This design was run with a modified .lib file in place of the original IHP SG13G2 PDK's. Gate delays, capacitances and power were changed (see the excerpt below), so these are not the results of the original IHP SG13G2. The PDK's .lef, .gds and wire RC files are unchanged.

`src/rtl/id_stage_pkg.sv`:
```
// Shared decode definitions for the 8-bit decode/issue stage:
// opcodes, op-class helpers and the decode FSM state.
package id_stage_pkg;

    localparam logic [3:0] OP_NOP     = 4'h0;
    localparam logic [3:0] OP_ADD     = 4'h1;
    localparam logic [3:0] OP_SUB     = 4'h2;
    localparam logic [3:0] OP_AND     = 4'h3;
    localparam logic [3:0] OP_SHL     = 4'h4;
    localparam logic [3:0] OP_SHR     = 4'h5;
    localparam logic [3:0] OP_TST     = 4'h6;
    localparam logic [3:0] OP_CLR     = 4'h7;
    localparam logic [3:0] OP_MOV     = 4'h8;
    localparam logic [3:0] OP_CMP     = 4'hE;
    localparam logic [3:0] OP_LOADIMM = 4'hF;

    typedef enum logic {
        S_OP,
        S_IMM
    } state_e;

    function automatic logic op_writes(input logic [3:0] op);
        return op inside {OP_ADD, OP_SUB, OP_AND, OP_SHL,
                          OP_SHR, OP_CLR, OP_MOV, OP_LOADIMM};
    endfunction

    function automatic logic op_illegal(input logic [3:0] op);
        return (op >= 4'h9) && (op <= 4'hD);
    endfunction

    function automatic logic op_reads_ra(input logic [3:0] op);
        return op inside {OP_ADD, OP_SUB, OP_AND, OP_CMP,
                          OP_SHL, OP_SHR, OP_TST};
    endfunction

    function automatic logic op_reads_rb(input logic [3:0] op);
        return op inside {OP_ADD, OP_SUB, OP_AND, OP_CMP, OP_MOV};
    endfunction

endpackage

```
`src/rtl/id_stage_regfile.sv`:
```
// Register file: NREG x DATA_W, two read ports, one write port,
// write-first bypass so a same-cycle read sees the writeback data.
module id_stage_regfile #(
    parameter int DATA_W = 8,
    parameter int NREG   = 4
) (
    input  logic                      clk_i,
    input  logic                      rst_i,
    input  logic                      we_i,
    input  logic [$clog2(NREG)-1:0]   waddr_i,
    input  logic [DATA_W-1:0]         wdata_i,
    input  logic [$clog2(NREG)-1:0]   raddr_a_i,
    input  logic [$clog2(NREG)-1:0]   raddr_b_i,
    output logic [DATA_W-1:0]         rdata_a_o,
    output logic [DATA_W-1:0]         rdata_b_o
);

    logic [DATA_W-1:0] mem_q [NREG];

    always_ff @(posedge clk_i) begin
        if (rst_i) begin
            for (int i = 0; i < NREG; i++) begin
                mem_q[i] <= '0;
            end
        end else if (we_i) begin
            mem_q[waddr_i] <= wdata_i;
        end
    end

    assign rdata_a_o = (we_i && waddr_i == raddr_a_i) ? wdata_i : mem_q[raddr_a_i];
    assign rdata_b_o = (we_i && waddr_i == raddr_b_i) ? wdata_i : mem_q[raddr_b_i];

endmodule

```
`src/rtl/id_stage.sv`:
```
// Decode/issue stage: byte-wide fetch, two-byte LOADIMM, busy-bit
// scoreboard for RAW hazards and a single registered EXE slot.
module id_stage
    import id_stage_pkg::*;
#(
    parameter int DATA_W = 8,
    parameter int NREG   = 4
) (
    input  logic              clk,
    input  logic              rst,
    input  logic              if_valid,
    input  logic [7:0]        if_instr,
    output logic              id_ready,
    input  logic              wb_we,
    input  logic [1:0]        wb_rd,
    input  logic [DATA_W-1:0] wb_data,
    input  logic              flush,
    input  logic              ex_ready,
    output logic              ex_valid,
    output logic [3:0]        ex_op,
    output logic [DATA_W-1:0] ex_s1,
    output logic [DATA_W-1:0] ex_s2,
    output logic [DATA_W-1:0] ex_imm,
    output logic [1:0]        ex_rd,
    output logic              ex_wen,
    output logic              illegal
);

    logic [3:0]        op;
    logic [1:0]        ra;
    logic [1:0]        rb;
    logic [DATA_W-1:0] rd_a;
    logic [DATA_W-1:0] rd_b;

    state_e            state_q, state_d;
    logic [1:0]        ra_q, ra_d;
    logic [NREG-1:0]   busy_q, busy_d;
    logic              ex_valid_q, ex_valid_d;
    logic [3:0]        ex_op_q, ex_op_d;
    logic [DATA_W-1:0] ex_s1_q, ex_s1_d;
    logic [DATA_W-1:0] ex_s2_q, ex_s2_d;
    logic [DATA_W-1:0] ex_imm_q, ex_imm_d;
    logic [1:0]        ex_rd_q, ex_rd_d;
    logic              ex_wen_q, ex_wen_d;
    logic              illegal_q, illegal_d;

    logic              haz_a;
    logic              haz_b;
    logic              slot_free;
    logic              accept;
    logic              issue;

    assign op = if_instr[7:4];
    assign ra = if_instr[3:2];
    assign rb = if_instr[1:0];

    id_stage_regfile #(
        .DATA_W (DATA_W),
        .NREG   (NREG)
    ) u_rf (
        .clk_i     (clk),
        .rst_i     (rst),
        .we_i      (wb_we),
        .waddr_i   (wb_rd),
        .wdata_i   (wb_data),
        .raddr_a_i (ra),
        .raddr_b_i (rb),
        .rdata_a_o (rd_a),
        .rdata_b_o (rd_b)
    );

    // A writeback landing this cycle resolves the hazard via the bypass.
    assign haz_a = op_reads_ra(op) && busy_q[ra] && !(wb_we && wb_rd == ra);
    assign haz_b = op_reads_rb(op) && busy_q[rb] && !(wb_we && wb_rd == rb);

    assign slot_free = !ex_valid_q || ex_ready;
    assign id_ready  = !rst && !flush && slot_free &&
                       (state_q == S_IMM || !(haz_a || haz_b));
    assign accept    = if_valid && id_ready;

    always_comb begin
        state_d    = state_q;
        ra_d       = ra_q;
        busy_d     = busy_q;
        ex_valid_d = ex_valid_q;
        ex_op_d    = ex_op_q;
        ex_s1_d    = ex_s1_q;
        ex_s2_d    = ex_s2_q;
        ex_imm_d   = ex_imm_q;
        ex_rd_d    = ex_rd_q;
        ex_wen_d   = ex_wen_q;
        illegal_d  = 1'b0;
        issue      = 1'b0;

        if (ex_ready) ex_valid_d = 1'b0;
        if (wb_we) busy_d[wb_rd] = 1'b0;

        if (accept) begin
            unique case (state_q)
                S_OP: begin
                    if (op == OP_LOADIMM) begin
                        state_d = S_IMM;
                        ra_d    = ra;
                    end else if (op_illegal(op)) begin
                        illegal_d = 1'b1;
                    end else if (op != OP_NOP) begin
                        issue    = 1'b1;
                        ex_op_d  = op;
                        ex_s1_d  = op_reads_ra(op) ? rd_a : '0;
                        ex_s2_d  = op_reads_rb(op) ? rd_b : '0;
                        ex_imm_d = '0;
                        ex_rd_d  = op_writes(op) ? ra : 2'd0;
                        ex_wen_d = op_writes(op);
                    end
                end
                S_IMM: begin
                    state_d  = S_OP;
                    issue    = 1'b1;
                    ex_op_d  = OP_LOADIMM;
                    ex_s1_d  = '0;
                    ex_s2_d  = '0;
                    ex_imm_d = if_instr;
                    ex_rd_d  = ra_q;
                    ex_wen_d = 1'b1;
                end
            endcase
        end

        // Applied after the writeback clear so a same-register set wins.
        if (issue) begin
            ex_valid_d = 1'b1;
            if (ex_wen_d) busy_d[ex_rd_d] = 1'b1;
        end

        if (flush) begin
            ex_valid_d = 1'b0;
            state_d    = S_OP;
            busy_d     = '0;
        end
    end

    always_ff @(posedge clk) begin
        if (rst) begin
            state_q    <= S_OP;
            ra_q       <= '0;
            busy_q     <= '0;
            ex_valid_q <= 1'b0;
            ex_op_q    <= '0;
            ex_s1_q    <= '0;
            ex_s2_q    <= '0;
            ex_imm_q   <= '0;
            ex_rd_q    <= '0;
            ex_wen_q   <= 1'b0;
            illegal_q  <= 1'b0;
        end else begin
            state_q    <= state_d;
            ra_q       <= ra_d;
            busy_q     <= busy_d;
            ex_valid_q <= ex_valid_d;
            ex_op_q    <= ex_op_d;
            ex_s1_q    <= ex_s1_d;
            ex_s2_q    <= ex_s2_d;
            ex_imm_q   <= ex_imm_d;
            ex_rd_q    <= ex_rd_d;
            ex_wen_q   <= ex_wen_d;
            illegal_q  <= illegal_d;
        end
    end

    assign ex_valid = ex_valid_q;
    assign ex_op    = ex_op_q;
    assign ex_s1    = ex_s1_q;
    assign ex_s2    = ex_s2_q;
    assign ex_imm   = ex_imm_q;
    assign ex_rd    = ex_rd_q;
    assign ex_wen   = ex_wen_q;
    assign illegal  = illegal_q;

endmodule

```
`config.mk`:
```
export PLATFORM = ihp-sg13g2
export DESIGN_NAME = id_stage
export DESIGN_NICKNAME = d
export VERILOG_FILES = /design/src/rtl/id_stage_pkg.sv /design/src/rtl/id_stage_regfile.sv /design/src/rtl/id_stage.sv
export SDC_FILE = /design/constraint.sdc
export NUM_CORES = 1
export LEC_CHECK = 0
export ABC_AREA = 1
export BUFFER_PORTS_ARGS = -buffer_cell sg13g2_buf_2
export CORE_MARGIN = 35
export CORE_UTILIZATION = 50
export DETAILED_ROUTE_END_ITERATION = 6
export HOLD_SLACK_MARGIN = 0.08
export LIB_FILES = /design/modified/sg13g2_stdcell_typ_1p20V_25C.lib
export PLACE_DENSITY = 0.72
export SLEW_MARGIN = 10
export SYNTH_ARGS = -nofsm -noshare
export SYNTH_HDL_FRONTEND = slang
export SYNTH_HIERARCHICAL = 1
export SYNTH_SLANG_ARGS = --single-unit
```
`constraint.sdc`:
```
create_clock -name clk -period 1.34 [get_ports clk]
set_clock_uncertainty 0.15 [all_clocks]
set_input_delay 0.134 -clock clk [delete_from_list [all_inputs] [get_ports clk]]
set_output_delay 0.134 -clock clk [all_outputs]
set_load 0.1 [all_outputs]
```
`ihp-sg13g2_excerpts/config.mk`:
```
# From ihp-sg13g2/config.mk (excerpt)
# The design's config.mk overrides what is set with ?=.
export DONT_USE_CELLS += \
sg13g2_lgcp_1 \
sg13g2_sighold \
sg13g2_slgcp_1 \
sg13g2_dfrbp_2
export IO_PLACER_V ?= Metal2
export IO_PLACER_H ?= Metal3
export CORE_MARGIN ?= 17.5
export PLACE_DENSITY ?= 0.65
export MIN_ROUTING_LAYER    ?= Metal2
export MAX_ROUTING_LAYER    ?= Metal5
```
`ihp-sg13g2_excerpts/tech.lef`:
```
# From ihp-sg13g2/lef/sg13g2_tech.lef (excerpt)
LAYER Metal2
  TYPE ROUTING ;
  DIRECTION VERTICAL ;
  PITCH 0.48 ;
  WIDTH 0.20 ;
END Metal2
LAYER Metal3
  TYPE ROUTING ;
  DIRECTION HORIZONTAL ;
  PITCH 0.42 ;
  WIDTH 0.20 ;
END Metal3
LAYER Metal4
  TYPE ROUTING ;
  DIRECTION VERTICAL ;
  PITCH 0.48 ;
  WIDTH 0.20 ;
END Metal4
LAYER Metal5
  TYPE ROUTING ;
  DIRECTION HORIZONTAL ;
  PITCH 0.42 ;
  WIDTH 0.20 ;
END Metal5
# From ihp-sg13g2/lef/sg13g2_stdcell.lef (excerpt)
SITE CoreSite
  CLASS CORE ;
  SIZE 0.48 BY 3.78 ;
END CoreSite
```
`ihp-sg13g2_excerpts/setRC.tcl`:
```
# From ihp-sg13g2/setRC.tcl (excerpt)
# kohm/um and pF/um, for estimates until the routed wires are extracted.
set_layer_rc -layer Metal2 -resistance 2.53519E-03 -capacitance 1.69121E-04
set_layer_rc -layer Metal3 -resistance 1.54329E-03 -capacitance 1.82832E-04
set_layer_rc -layer Metal4 -resistance 6.31424E-04 -capacitance 1.66454E-04
set_layer_rc -layer Metal5 -resistance 6.84051E-04 -capacitance 8.57431E-05
set_wire_rc -signal -resistance 2.07259E-03 -capacitance 1.73072E-04
set_wire_rc -clock -resistance 2.48603E-03 -capacitance 1.44812E-04
```
`ihp-sg13g2_excerpts/modified/cells.lib`:
```
/* modified .lib (not the original values) */
/* An excerpt, not the whole library; the values are the modified ones that the flow read. Cells:
   for some kinds of gate, the type with the most instances after synthesis. Some cells of the worst
   setup path after layout are included. Delay tables are given for some arcs of that path, cut to
   the rows and columns near its slews and loads. The other tables are samples, cut to their first
   index points. Other cells, attributes and tables are omitted. */
/* /design/modified/sg13g2_stdcell_typ_1p20V_25C.lib (modified) */
library (sg13g2_stdcell_typ_1p20V_25C) {
  delay_model : table_lookup;
  capacitive_load_unit (1,pf);
  leakage_power_unit : "1pW";
  time_unit : "1ns";
  voltage_unit : "1V";
  nom_voltage : 1.2;
  power_lut_template (POWER_7x7ds1) {
    variable_1 : input_transition_time;
    variable_2 : total_output_net_capacitance;
  }
  lu_table_template (TIMING_DELAY_7x7ds1) {
    variable_1 : input_net_transition;
    variable_2 : total_output_net_capacitance;
  }
  power_lut_template (passive_POWER_7x1ds1) {
    variable_1 : input_transition_time;
  }
  cell (sg13g2_a21oi_1) {
    area : 9.072;
    cell_leakage_power : 183.163;
    pin (Y) {
      direction : "output";
      function : "!((A1*A2)+B1)";
      timing () {
        related_pin : "A1";
        timing_sense : negative_unate;
        timing_type : combinational;
        cell_rise (TIMING_DELAY_7x7ds1) {
          index_1 ("0.0186, 0.0966");
          index_2 ("0.001, 0.0234, 0.039");
          values ( \
            "0.0492557, 0.187638, 0.282173", \
            "0.0762802, 0.22172, 0.3167" \
          );
        }
      }
    }
    pin (A1) {
      direction : "input";
      capacitance : 0.00213988;
    }
    pin (A2) {
      direction : "input";
      capacitance : 0.00216514;
    }
    pin (B1) {
      direction : "input";
      capacitance : 0.00204359;
    }
  }
  cell (sg13g2_and2_1) {
    area : 9.072;
    cell_leakage_power : 183.021;
    pin (X) {
      direction : "output";
      function : "(A*B)";
      timing () {
        related_pin : "A";
        timing_sense : positive_unate;
        timing_type : combinational;
        cell_rise (TIMING_DELAY_7x7ds1) {
          index_1 ("0.0186, 0.0966, 0.174");
          index_2 ("0.001, 0.0234, 0.039");
          values ( \
            "0.0556899, 0.113469, 0.150179", \
            "0.0827292, 0.141326, 0.177972", \
            "0.100473, 0.159764, 0.1966" \
          );
        }
      }
    }
    pin (A) {
      direction : "input";
      capacitance : 0.00205947;
    }
    pin (B) {
      direction : "input";
      capacitance : 0.00205426;
    }
  }
  cell (sg13g2_buf_2) {
    area : 9.072;
    cell_leakage_power : 230.562;
    pin (X) {
      direction : "output";
      function : "A";
    }
    pin (A) {
      direction : "input";
      capacitance : 0.0021216;
    }
  }
  cell (sg13g2_buf_8) {
    area : 23.5872;
    pin (X) {
      direction : "output";
      function : "A";
      timing () {
        related_pin : "A";
        timing_sense : positive_unate;
        timing_type : combinational;
        cell_rise (TIMING_DELAY_7x7ds1) {
          index_1 ("0.0186, 0.0966, 0.174");
          index_2 ("0.001, 0.1872");
          values ( \
            "0.0391093, 0.0900977", \
            "0.0655749, 0.117387", \
            "0.0827932, 0.135979" \
          );
        }
      }
    }
    pin (A) {
      direction : "input";
      capacitance : 0.00693828;
    }
  }
  cell (sg13g2_dfrbpq_1) {
    area : 48.9888;
    cell_leakage_power : 602.409;
    pin (Q) {
      direction : "output";
      function : "IQ";
    }
    pin (CLK) {
      direction : "input";
      capacitance : 0.00229883;
      internal_power () {
        rise_power (passive_POWER_7x1ds1) {
          index_1 ("0.0186, 0.0966, 0.174");
          values ( \
            "0.00640714, 0.00618309, 0.0061984" \
          );
        }
      }
    }
    pin (D) {
      direction : "input";
      capacitance : 0.00117828;
    }
    pin (RESET_B) {
      direction : "input";
      capacitance : 0.00422193;
    }
    ff (IQ,IQN) {
      clear : "RESET_B'";
      clocked_on : "CLK";
      next_state : "D";
    }
  }
  cell (sg13g2_dfrbpq_2) {
    area : 50.8032;
    pin (Q) {
      direction : "output";
      function : "IQ";
      timing () {
        related_pin : "CLK";
        timing_sense : non_unate;
        timing_type : rising_edge;
        cell_fall (TIMING_DELAY_7x7ds1) {
          index_1 ("0.0186, 0.0966");
          index_2 ("0.001, 0.0468");
          values ( \
            "0.151784, 0.208544", \
            "0.185979, 0.242673" \
          );
        }
      }
    }
    pin (CLK) {
      direction : "input";
      capacitance : 0.00230662;
    }
    pin (D) {
      direction : "input";
      capacitance : 0.00118132;
    }
    pin (RESET_B) {
      direction : "input";
      capacitance : 0.0042585;
    }
    ff (IQ,IQN) {
      clear : "RESET_B'";
      clocked_on : "CLK";
      next_state : "D";
    }
  }
  cell (sg13g2_inv_1) {
    area : 5.4432;
    cell_leakage_power : 69.9336;
    pin (Y) {
      direction : "output";
      function : "!(A)";
      timing () {
        related_pin : "A";
        timing_sense : negative_unate;
        timing_type : combinational;
        cell_rise (TIMING_DELAY_7x7ds1) {
          index_1 ("0.0186, 0.0966, 0.174");
          index_2 ("0.001, 0.0234, 0.039");
          values ( \
            "0.0160405, 0.0662196, 0.0999469", \
            "0.0310701, 0.0993556, 0.134427", \
            "0.0385783, 0.125603, 0.164765" \
          );
        }
        cell_fall (TIMING_DELAY_7x7ds1) {
          index_1 ("0.0186, 0.0966, 0.174");
          index_2 ("0.001, 0.0234");
          values ( \
            "0.0155094, 0.0562756", \
            "0.0309537, 0.091923", \
            "0.0393173, 0.118478" \
          );
        }
      }
    }
    pin (A) {
      direction : "input";
      capacitance : 0.00200722;
    }
  }
  cell (sg13g2_mux2_1) {
    area : 18.144;
    cell_leakage_power : 270.973;
    pin (X) {
      direction : "output";
      function : "(!S*A0)+(S*A1)";
      timing () {
        related_pin : "A0";
        timing_sense : positive_unate;
        timing_type : combinational;
        cell_rise (TIMING_DELAY_7x7ds1) {
          index_1 ("0.0186, 0.0966, 0.174");
          index_2 ("0.001, 0.0234, 0.039");
          values ( \
            "0.06221, 0.117818, 0.152772", \
            "0.0901744, 0.146045, 0.181074", \
            "0.109204, 0.165778, 0.20092" \
          );
        }
      }
    }
    pin (A0) {
      direction : "input";
      capacitance : 0.00286397;
    }
    pin (A1) {
      direction : "input";
      capacitance : 0.00297115;
    }
    pin (S) {
      direction : "input";
      capacitance : 0.00520182;
    }
  }
  cell (sg13g2_nand2_1) {
    area : 7.2576;
    cell_leakage_power : 133.243;
    pin (Y) {
      direction : "output";
      function : "!(A*B)";
    }
    pin (A) {
      direction : "input";
      capacitance : 0.00219331;
    }
    pin (B) {
      direction : "input";
      capacitance : 0.00226337;
    }
  }
  cell (sg13g2_nand2_2) {
    area : 10.8864;
    pin (Y) {
      direction : "output";
      function : "!(A*B)";
      timing () {
        related_pin : "A";
        timing_sense : negative_unate;
        timing_type : combinational;
        cell_rise (TIMING_DELAY_7x7ds1) {
          index_1 ("0.0186, 0.0966, 0.174, 0.3294");
          index_2 ("0.001, 0.0468, 0.078");
          values ( \
            "0.0226937, 0.0962293, 0.144373", \
            "0.0432588, 0.143581, 0.193395", \
            "0.0531954, 0.180889, 0.2366", \
            "0.065108, 0.239037, 0.309215" \
          );
        }
      }
    }
    pin (A) {
      direction : "input";
      capacitance : 0.00424963;
    }
    pin (B) {
      direction : "input";
      capacitance : 0.00434198;
    }
  }
  cell (sg13g2_nor2_1) {
    area : 7.2576;
    cell_leakage_power : 93.7036;
    pin (Y) {
      direction : "output";
      function : "!(A+B)";
      internal_power () {
        related_pin : "B";
        rise_power (POWER_7x7ds1) {
          index_1 ("0.0186, 0.0966");
          index_2 ("0.001, 0.0234, 0.039");
          values ( \
            "0.00236173, 0.00280347, 0.00280612", \
            "0.00227354, 0.00253567, 0.00257322" \
          );
        }
      }
    }
    pin (A) {
      direction : "input";
      capacitance : 0.00231092;
    }
    pin (B) {
      direction : "input";
      capacitance : 0.00221849;
    }
  }
  cell (sg13g2_nor2b_1) {
    area : 9.072;
    pin (Y) {
      direction : "output";
      function : "!(A+!B_N)";
      timing () {
        related_pin : "A";
        timing_sense : negative_unate;
        timing_type : combinational;
        cell_fall (TIMING_DELAY_7x7ds1) {
          index_1 ("0.0186, 0.0966, 0.174");
          index_2 ("0.001, 0.0234");
          values ( \
            "0.0244887, 0.082558", \
            "0.0482487, 0.134163", \
            "0.0610191, 0.172648" \
          );
        }
      }
    }
    pin (A) {
      direction : "input";
      capacitance : 0.00222184;
    }
    pin (B_N) {
      direction : "input";
      capacitance : 0.00172211;
    }
  }
  cell (sg13g2_o21ai_1) {
    area : 9.072;
    cell_leakage_power : 183.628;
    pin (Y) {
      direction : "output";
      function : "!((A1+A2)*B1)";
      timing () {
        related_pin : "A2";
        timing_sense : negative_unate;
        timing_type : combinational;
        cell_fall (TIMING_DELAY_7x7ds1) {
          index_1 ("0.0186, 0.0966");
          index_2 ("0.001, 0.0234");
          values ( \
            "0.0326376, 0.110949", \
            "0.0519294, 0.140055" \
          );
        }
      }
      internal_power () {
        related_pin : "B1";
        rise_power (POWER_7x7ds1) {
          index_1 ("0.0186, 0.0966, 0.174");
          index_2 ("0.001, 0.0234");
          values ( \
            "0.00144996, 0.00188966", \
            "0.00131865, 0.00168758", \
            "0.0014456, 0.00156373" \
          );
        }
      }
    }
    pin (A1) {
      direction : "input";
      capacitance : 0.00242752;
    }
    pin (A2) {
      direction : "input";
      capacitance : 0.00240523;
    }
    pin (B1) {
      direction : "input";
      capacitance : 0.00231093;
    }
  }
  cell (sg13g2_tiehi) {
    area : 7.2576;
    cell_leakage_power : 78.3892;
    pin (L_HI) {
      direction : "output";
      function : "1";
    }
  }
  cell (sg13g2_xnor2_1) {
    area : 14.5152;
    cell_leakage_power : 212.296;
    pin (Y) {
      direction : "output";
      function : "!(A^B)";
      timing () {
        related_pin : "A";
        timing_sense : non_unate;
        timing_type : combinational;
        cell_rise (TIMING_DELAY_7x7ds1) {
          index_1 ("0.0186, 0.0966, 0.174");
          index_2 ("0.001, 0.0234");
          values ( \
            "0.0625555, 0.214377", \
            "0.0942285, 0.25137", \
            "0.113904, 0.283322" \
          );
        }
      }
    }
    pin (A) {
      direction : "input";
      capacitance : 0.00455365;
    }
    pin (B) {
      direction : "input";
      capacitance : 0.00412153;
    }
  }
}
```
# results with the modified .lib
Word-level counts from Yosys, hierarchy flattened

Memory sizes are Yosys's and may differ from the RTL's.
Cells that the tools add are included.

Register bits: 40
Bits in writable memories: 32
Input port bits: 24
Output and inout port bits: 34
Logic and storage cells: 132
Memories: 1

Memory list:

| memory     | depth | width | read ports | clocked after Yosys merged registers in | wr ports | RTL line               | text |
|---|---|---|---|---|---|---|---|
| u_rf.mem_q | 4     | 8     | 2          | 0                                       | 4        | id_stage_regfile.sv:18 | `logic [DATA_W-1:0] mem_q [NREG];` |

$lt $le $gt $ge: 8
Eq/ne operators: 15
Muxes and demuxes: 60
Bitwise logic cells: 5
Reduce and logical (&&, ||, !) cells: 32

Operators by type and width:

| kind                 | number |
|---|---|
| $mux W8              | 14 |
| $pmux W8 S2          | 3 |
| $mux W4              | 6 |
| $mux W1              | 22 |
| $eq A4 B3 Y1 const B | 4 |
| $logic_and A1 B1 Y1  | 13 |
| $eq A4 B4 Y1 const B | 3 |
| $lt A2 B3 Y1 const B | 4 |
| $mux W2              | 6 |
| $eq A4 B2 Y1 const B | 2 |
| $pmux W4 S2          | 1 |
| $reduce_bool A8 Y1   | 1 |
| $reduce_or A8 Y1     | 1 |
| $reduce_bool A7 Y1   | 1 |
| $logic_not A1 Y1     | 6 |
| $ne A2 B2 Y1 const B | 3 |
| $pmux W1 S2          | 3 |
| $reduce_bool A5 Y1   | 1 |
| $and A4 B4 Y4        | 1 |
| $bmux W1 S2          | 2 |
| $demux W1 S2         | 2 |
| $eq A2 B2 Y1         | 2 |
| $eq A4 B1 Y1 const B | 1 |
| $ge A2 B1 Y1 const B | 2 |
| 13 further kinds     | 16 |

Depth between registers and ports, before layout

Word-level depth: 17
Gate-level depth with buffers: 19
Gate-level depth less buffers: 17

Modules after synthesis

The synthesis kept the hierarchy.

By module, submodules not included:

| module           | times used | cells each | area each (µm²) | seq. area each (µm²) |
|---|---|---|---|---|
| id_stage_regfile | 1          | 319        | 3942.7          | 1567.6 |
| id_stage         | 1          | 255        | 3738.9          | 1959.6 |

Worst setup path after synthesis

No wires, ideal clock.

Path type: reg2reg
Start: register ex_valid_q (netlist: ex_valid)
End: register busy_q[1]
Setup time: 0.103 ns
Arrival: 1.722 ns
Setup slack: -0.636 ns
Stages on the path, launching flop included: 10
Path through: dfrbpq_1 > nand2b_1 > nand2_1 > a21oi_1 > nand4_1 > nand2_1 > o21ai_1 > o21ai_1 > nand2_1 > inv_1

Longest elaborated chain between the ends: 13

Ends and longest elaborated chain:

| what                                                                      | RTL line        | text |
|---|---|---|
| from (decl)                                                               | id_stage.sv:38  | `logic ex_valid_q, ex_valid_d;` |
| from (signal assigned)                                                    | id_stage.sv:159 | `ex_valid_q <= ex_valid_d;` |
| $logic_not A1 Y1 (*)                                                      | id_stage.sv:76  | `assign slot_free = !ex_valid_q \|\| ex_ready;` |
| $logic_or A1 B1 Y1 (*)                                                    | id_stage.sv:76  |  |
| $logic_and A1 B1 Y1 (*) (2 in a row)                                      | id_stage.sv:77  | `assign id_ready = !rst && !flush && slot_free &&` |
| named net id_ready                                                        | id_stage.sv:13  | `output logic id_ready,` |
| $logic_and A1 B1 Y1 (*)                                                   | id_stage.sv:79  | `assign accept = if_valid && id_ready;` |
| $mux W2                                                                   | id_stage.sv:98  | `if (accept) begin` |
| $lt A2 B3 Y1 (not written as such) / $ge A2 B1 Y1 (equally long branches) | id_stage.sv:132 | `if (ex_wen_d) busy_d[ex_rd_d] = 1'b1;` |
| $logic_and A1 B1 Y1 (not written as such)                                 | id_stage.sv:132 |  |
| $mux W1 (not written as such)                                             | id_stage.sv:132 |  |
| $demux W1 S2                                                              | id_stage.sv:132 |  |
| $or A4 B4 Y4 (no line)                                                    | n/a             |  |
| $mux W4                                                                   | id_stage.sv:132 |  |
| $mux W4 (*)                                                               | id_stage.sv:130 | `if (issue) begin` |
| to (signal assigned)                                                      | id_stage.sv:158 | `busy_q <= busy_d;` |
| to (decl)                                                                 | id_stage.sv:37  | `logic [NREG-1:0] busy_q, busy_d;` |

Mark *: on every way through the listed nets, which the timed path passes. The rest lies on a longest branch.
A chain may end at the register's enable or synchronous reset.

Final worst setup path

Start: register busy_q[2]
End: register busy_q[1]

Longest elaborated chain between the ends: 17

Ends and longest elaborated chain:

| what                                                                      | RTL line                       | text |
|---|---|---|
| $bmux W1 S2, on equally long branches                                     | id_stage.sv:73, id_stage.sv:74 |  |
| $mux W1, on equally long branches                                         | id_stage.sv:73, id_stage.sv:74 |  |
| $logic_and A1 B1 Y1, on equally long branches (2 in a row)                | id_stage.sv:73, id_stage.sv:74 |  |
| $logic_or A1 B1 Y1 (*)                                                    | id_stage.sv:78                 | `(state_q == S_IMM \|\| !(haz_a \|\| haz_b));` |
| $logic_not A1 Y1 (*)                                                      | id_stage.sv:78                 |  |
| $logic_or A1 B1 Y1 (*)                                                    | id_stage.sv:78                 |  |
| $logic_and A1 B1 Y1 (*)                                                   | id_stage.sv:77                 |  |
| $logic_and A1 B1 Y1 (*)                                                   | id_stage.sv:79                 |  |
| $mux W2                                                                   | id_stage.sv:98                 |  |
| $lt A2 B3 Y1 (not written as such) / $ge A2 B1 Y1 (equally long branches) | id_stage.sv:132                |  |
| $logic_and A1 B1 Y1 (not written as such)                                 | id_stage.sv:132                |  |
| $mux W1 (not written as such)                                             | id_stage.sv:132                |  |
| $demux W1 S2                                                              | id_stage.sv:132                |  |
| $or A4 B4 Y4 (no line)                                                    | n/a                            |  |
| $mux W4                                                                   | id_stage.sv:132                |  |
| $mux W4 (*)                                                               | id_stage.sv:130                |  |

Every way passes the cells marked *; elsewhere a longest branch is shown, timed or not. The select of a mux whose other input is x is not followed.

Cells and area after synthesis, for the excerpt's cell types

Cells by type:

| cell             | number | total area (µm²) |
|---|---|---|
| nor2_1           | 110    | 798.3 |
| o21ai_1          | 109    | 988.8 |
| dfrbpq_1         | 72     | 3527.2 |
| nand2_1          | 70     | 508.0 |
| inv_1            | 63     | 342.9 |
| a21oi_1          | 23     | 208.7 |
| buf_2            | 11     | 99.8 |
| nor2b_1          | 10     | 90.7 |
| nand2_2          | 8      | 87.1 |
| mux2_1           | 7      | 127.0 |
| xnor2_1          | 2      | 29.0 |
| tiehi            | 2      | 14.5 |
| and2_1           | 1      | 9.1 |
| other types (14) | 86     | 850.4 |
| all cells        | 574    | 7681.6 |

Cell delays on the worst setup path of the routed design

Loads are pin plus wire capacitance. Wire resistance can move a delay away from a plain table lookup.

Path type: reg2reg
Clock arrival at the launching flip-flop: 0.2041 ns

Arcs:

| cell     | arc    | edges      | wire delay to the input (ns) | input transition (ns) | load capacitance (pF) | cell delay (ns) |
|---|---|---|---|---|---|---|
| dfrbpq_2 | CLK->Q | rise->fall | 0.0000                       | 0.0185                | 0.0159                | 0.1700 |
| o21ai_1  | A1->Y  | fall->rise | 0.0003                       | 0.0339                | 0.0039                | 0.0768 |
| inv_1    | A->Y   | rise->fall | 0.0000                       | 0.0632                | 0.0082                | 0.0411 |
| nand2_2  | A->Y   | fall->rise | 0.0001                       | 0.0301                | 0.0071                | 0.0360 |
| inv_2    | A->Y   | rise->fall | 0.0000                       | 0.0372                | 0.0030                | 0.0187 |
| o21ai_1  | A2->Y  | fall->rise | 0.0000                       | 0.0111                | 0.0073                | 0.0830 |
| nor2b_1  | A->Y   | rise->fall | 0.0001                       | 0.0876                | 0.0042                | 0.0573 |
| o21ai_1  | A2->Y  | fall->rise | 0.0000                       | 0.0368                | 0.0029                | 0.0654 |
| nand3_1  | B->Y   | rise->fall | 0.0000                       | 0.0556                | 0.0028                | 0.0851 |
| buf_2    | A->X   | fall->fall | 0.0000                       | 0.0566                | 0.0203                | 0.0733 |
| inv_4    | A->Y   | fall->rise | 0.0002                       | 0.0306                | 0.0258                | 0.0297 |
| buf_8    | A->X   | rise->rise | 0.0003                       | 0.0270                | 0.0172                | 0.0464 |
| nand3_1  | A->Y   | rise->fall | 0.0002                       | 0.0156                | 0.0104                | 0.1108 |
| nand2_2  | A->Y   | fall->rise | 0.0002                       | 0.1194                | 0.0084                | 0.0637 |
| o21ai_1  | A2->Y  | rise->fall | 0.0001                       | 0.0514                | 0.0126                | 0.0834 |
| o21ai_1  | A2->Y  | fall->rise | 0.0002                       | 0.0744                | 0.0079                | 0.1076 |
| nand2_1  | A->Y   | rise->fall | 0.0001                       | 0.0958                | 0.0050                | 0.0808 |
| inv_1    | A->Y   | fall->rise | 0.0000                       | 0.0582                | 0.0028                | 0.0285 |

Arrival: 1.4635 ns
Data required time: 1.2901 ns
Setup slack: -0.1734 ns

# results with the modified .lib
==> reports/metrics.yaml <==
run_status:
  status: "complete, but fails checks"
  violations: "max-fanout violations, negative setup slack"
route:
  ant_nets: 0
  metal3_length_um: 8790
  wl_um: 20200
  drt-metal2-wl_um: 10300
  wl_metal4_um: 1070
  drc_errors: 0
  drtIter0Drc: 283
  vias: 4683
  dr.pass1.iters: 4
  wl_per_cell_um: 24.2
  viasPerCell: 5.62
clock_tree:
  cts_root_buffer: "buf_4"
  cts_buffer_depth: 2
  cts_max_level: 4
  clock_latency_ns: 0.21
  cts_buffers: 17
  tritoncts: "built"
  cts_sinks: 72
  clkSlewWorstSetupHoldPaths_ns: 0.02
die:
  initial_core_util_pct: 51.3
  die_x_um: 194
  row_count: 32
  tap_cells: 0
  die-area_mm2: 0.0376
  ios: 58
  die_h_um: 194
  fp.coreArea_mm2: 0.0150
global_route:
  antenna_found_initial: 0
  grt_pass1_vias: 4624
  grt_overflow: 0
  grt_util_all_layers_pct: 7.03
  grt_max_degree: 17
  grt_pass1_wl_um: 30000
cells_and_area:
  fillers: 726
  diodes: 0
  finalCoreUtilization_pct: 70.2
  area_delta_synth_final_pct: 36.8
  nets: 851
  drive_above_1_share_pct: 20.8
  final-seq-area_mm2: 0.00353
  multi_input_area_mm2: 0.00369
critical_path:
  critPathKind: "flop to flop"
  slowest_delay_ns: 0.17
  reg2reg_from: "busy_q[2]"
  cp_cell_sequence: "o21ai_1 > inv_1 > nand2_2 > inv_2 > o21ai_1 > nor2b_1 > o21ai_1 > nand3_1 > buf_2 > inv_4 > buf_8 > nand3_1 > nand2_2 > o21ai_1 > o21ai_1 > nand2_1 > inv_1"
  crit_path_frequent_cell: "o21ai_1"
  r2r.worst_path.cells: 17
  cp.arrival_ns: 1.46
  slowest_stage: "dfrbpq_2"
  worstPathMaxFanout: 4
  r2r-end: "busy_q[1]"
  cp.required_ns: 1.29
  reg2reg_slack_ns: -0.17
  cp-end-kind: "flop"
  crit_path_start_kind: "flop"
hold_path:
  whs_path_depth: 5
  hold_path_end: "ex_imm[7]"
  min_from: "if_instr[7]"
  holdCritPathClass: "primary input to flop"
yosys:
  ys_seq_elements: 72
  synth.top_cell.area_share_pct: 45.9
  yosys-top-cells-area: "dfrbpq_1 (46%), o21ai_1 (13%), nor2_1 (10%)"
  ys.flop_type: "dfrbpq_1"
  ys_warn_count: 4
  synth_cells: 574
  yosysTopAreaCell: "dfrbpq_1"
  synth_seq_area_share_pct: 45.9
  syn_area_mm2: 0.00768
  yosysUniqueCellTypes: 27
  synth.avg_cell_area_um2: 13.4
pwr:
  ir_drop_v: 0.00813
  powerDensity_mw_per_mm2: 329
  leakagePower_nw: 457
sta:
  max_freq_mhz: 661
  rsz0062_at_grt: "true"
  setup_viol: 36
  finalCriticalPeriod_ns: 1.51
  tns_ns: -2.13
  slew_headroom_pct: 91.6
  timing.final.ws_setup_ns: -0.173
  final_min_period_over_clock_period_pct: 113
  finalHoldViolCount: 0
  tightest_slew_ns: 0.211
  drv_fanout: 1
  slew_violations: 0
job:
  drv_cap: 0
placed_design:
  dpl.hpwl_um: 14700
  gp_congestion: 0.507
  io_buffer_count: 57
cell usage in the layout, fill, tap and decap left out, types with 2 or more instances in the layout:
master / synthesis / routed
nor2b_1: 10 / 10
o21ai_1: 109 / 109
a21oi_1: 23 / 8
buf_4: 3 / 2
buf_1: 9 / 83
tiehi: 2 / 72
nand2_2: 8 / 23
dfrbpq_2: 0 / 3
nor3_2: 0 / 2
dfrbpq_1: 72 / 69
inv_2: 4 / 7
mux2_1: 7 / 7
nand2b_1: 2 / 2
buf_8: 0 / 24
nor2_1: 110 / 105
xnor2_1: 2 / 2
a22oi_1: 15 / 15
inv_1: 63 / 60
dlygate4sd3_1: 0 / 25
nor3_1: 5 / 3
nand2_1: 70 / 55
inv_4: 2 / 2
nor4_1: 2 / 2
nor2_2: 10 / 15
xor2_1: 2 / 2
nand3_1: 29 / 29
a21oi_2: 0 / 15
buf_2: 11 / 77
synth_stat cells, types with 3 or more instances:
master,number
nor3_1,5
o21ai_1,109
nand2_1,70
buf_1,9
a21oi_1,23
a22oi_1,15
nor2b_1,10
nor2_1,110
nand2_2,8
dfrbpq_1,72
buf_4,3
nand3_1,29
inv_2,4
nor2_2,10
buf_2,11
inv_1,63
mux2_1,7
stage by stage:
step                      power [mW]  setup slack (ns)  cell area, µm²  hold WS [ns]  instances
after floorplan                 2.03            -0.162            8230        0.0716        644
final                           3.46            -0.173           10500        0.0995        833
after detailed placement        2.19            -0.121            9200         0.101        771
after global routing            3.60            -0.265           10500        0.0960        833
after global placement          2.18           -0.0508            9200        0.0949        771
after CTS                       3.44           -0.0362           10200        0.0874        829
sequential cells by signal, indices dropped and copies added (netlist names):
signal and cells:
ex_valid 1, ex_rd 2, illegal 1, ex_op 4, busy_q 4, state_q 1
ex_s2 8, ex_s1 8, ex_imm 8, ra_q 2, ex_wen 1, u_rf/mem_q 32
where the power goes:
part | switching (mW) | internal (mW)
logic | 0.329 | 0.176
clock network | 0.555 | 0.643
registers | 0.0232 | 1.73
worst max-delay path, delay by kind of cell (launching register included):
family | cells | cell delay [ns]
flops | 1 | 0.17
buf+inv | 6 | 0.24
simple gates | 6 | 0.44
compound gates | 5 | 0.42
routing by layer:
layer / vias to the layer above / track usage [%] / part of all wire (%)
Metal1: 2369 / - / -
Metal5: - / 0 / 0.20
Metal4: 7 / 0.106 / 5.3
Metal3: 189 / 11.2 / 44
Metal2: 2118 / 17.4 / 51
layout make-up:
| type | count | share of cell area [%] |
|---|---|---|
| Multi-Input combinational cell | 407 | 35.1 |
| Sequential cell | 72 | 33.6 |
| Timing Repair Buffer | 187 | 17.9 |
| Tie cell | 72 | 4.97 |
| Clock buffer | 25 | 4.42 |
| Inverter | 70 | 3.97 |
what timing repair did:
action	in CTS	in global routing
endpoints found under the setup margin	33	38
pin swaps	10	25
hold endpoints to repair	61	0
setup buffers	9	10
hold buffers	25	0
resized for setup	26	45
cell families after synthesis:
logic type                share of synthesized area, %
and+or+nand+nor                                   25.7
AOI/OAI and AO/OA                                 17.7
buffers and inverters                             8.08
DFF                                               45.9
muxes                                             1.65
xor gates and xnor gates                         0.756
other                                            0.189
how the worst max path moves through the flow:
stage | startpoint | endpoint
final | busy_q[2] | busy_q[1]
after floorplan | if_instr[3] | busy_q[3]
after CTS | busy_q[2] | busy_q[0]
after global placement | wb_rd[0] | ex_s2[3]
after global routing | busy_q[2] | busy_q[1]
after detailed placement | if_instr[4] | ex_s1[0]
Power figures use the tool's default switching activity.
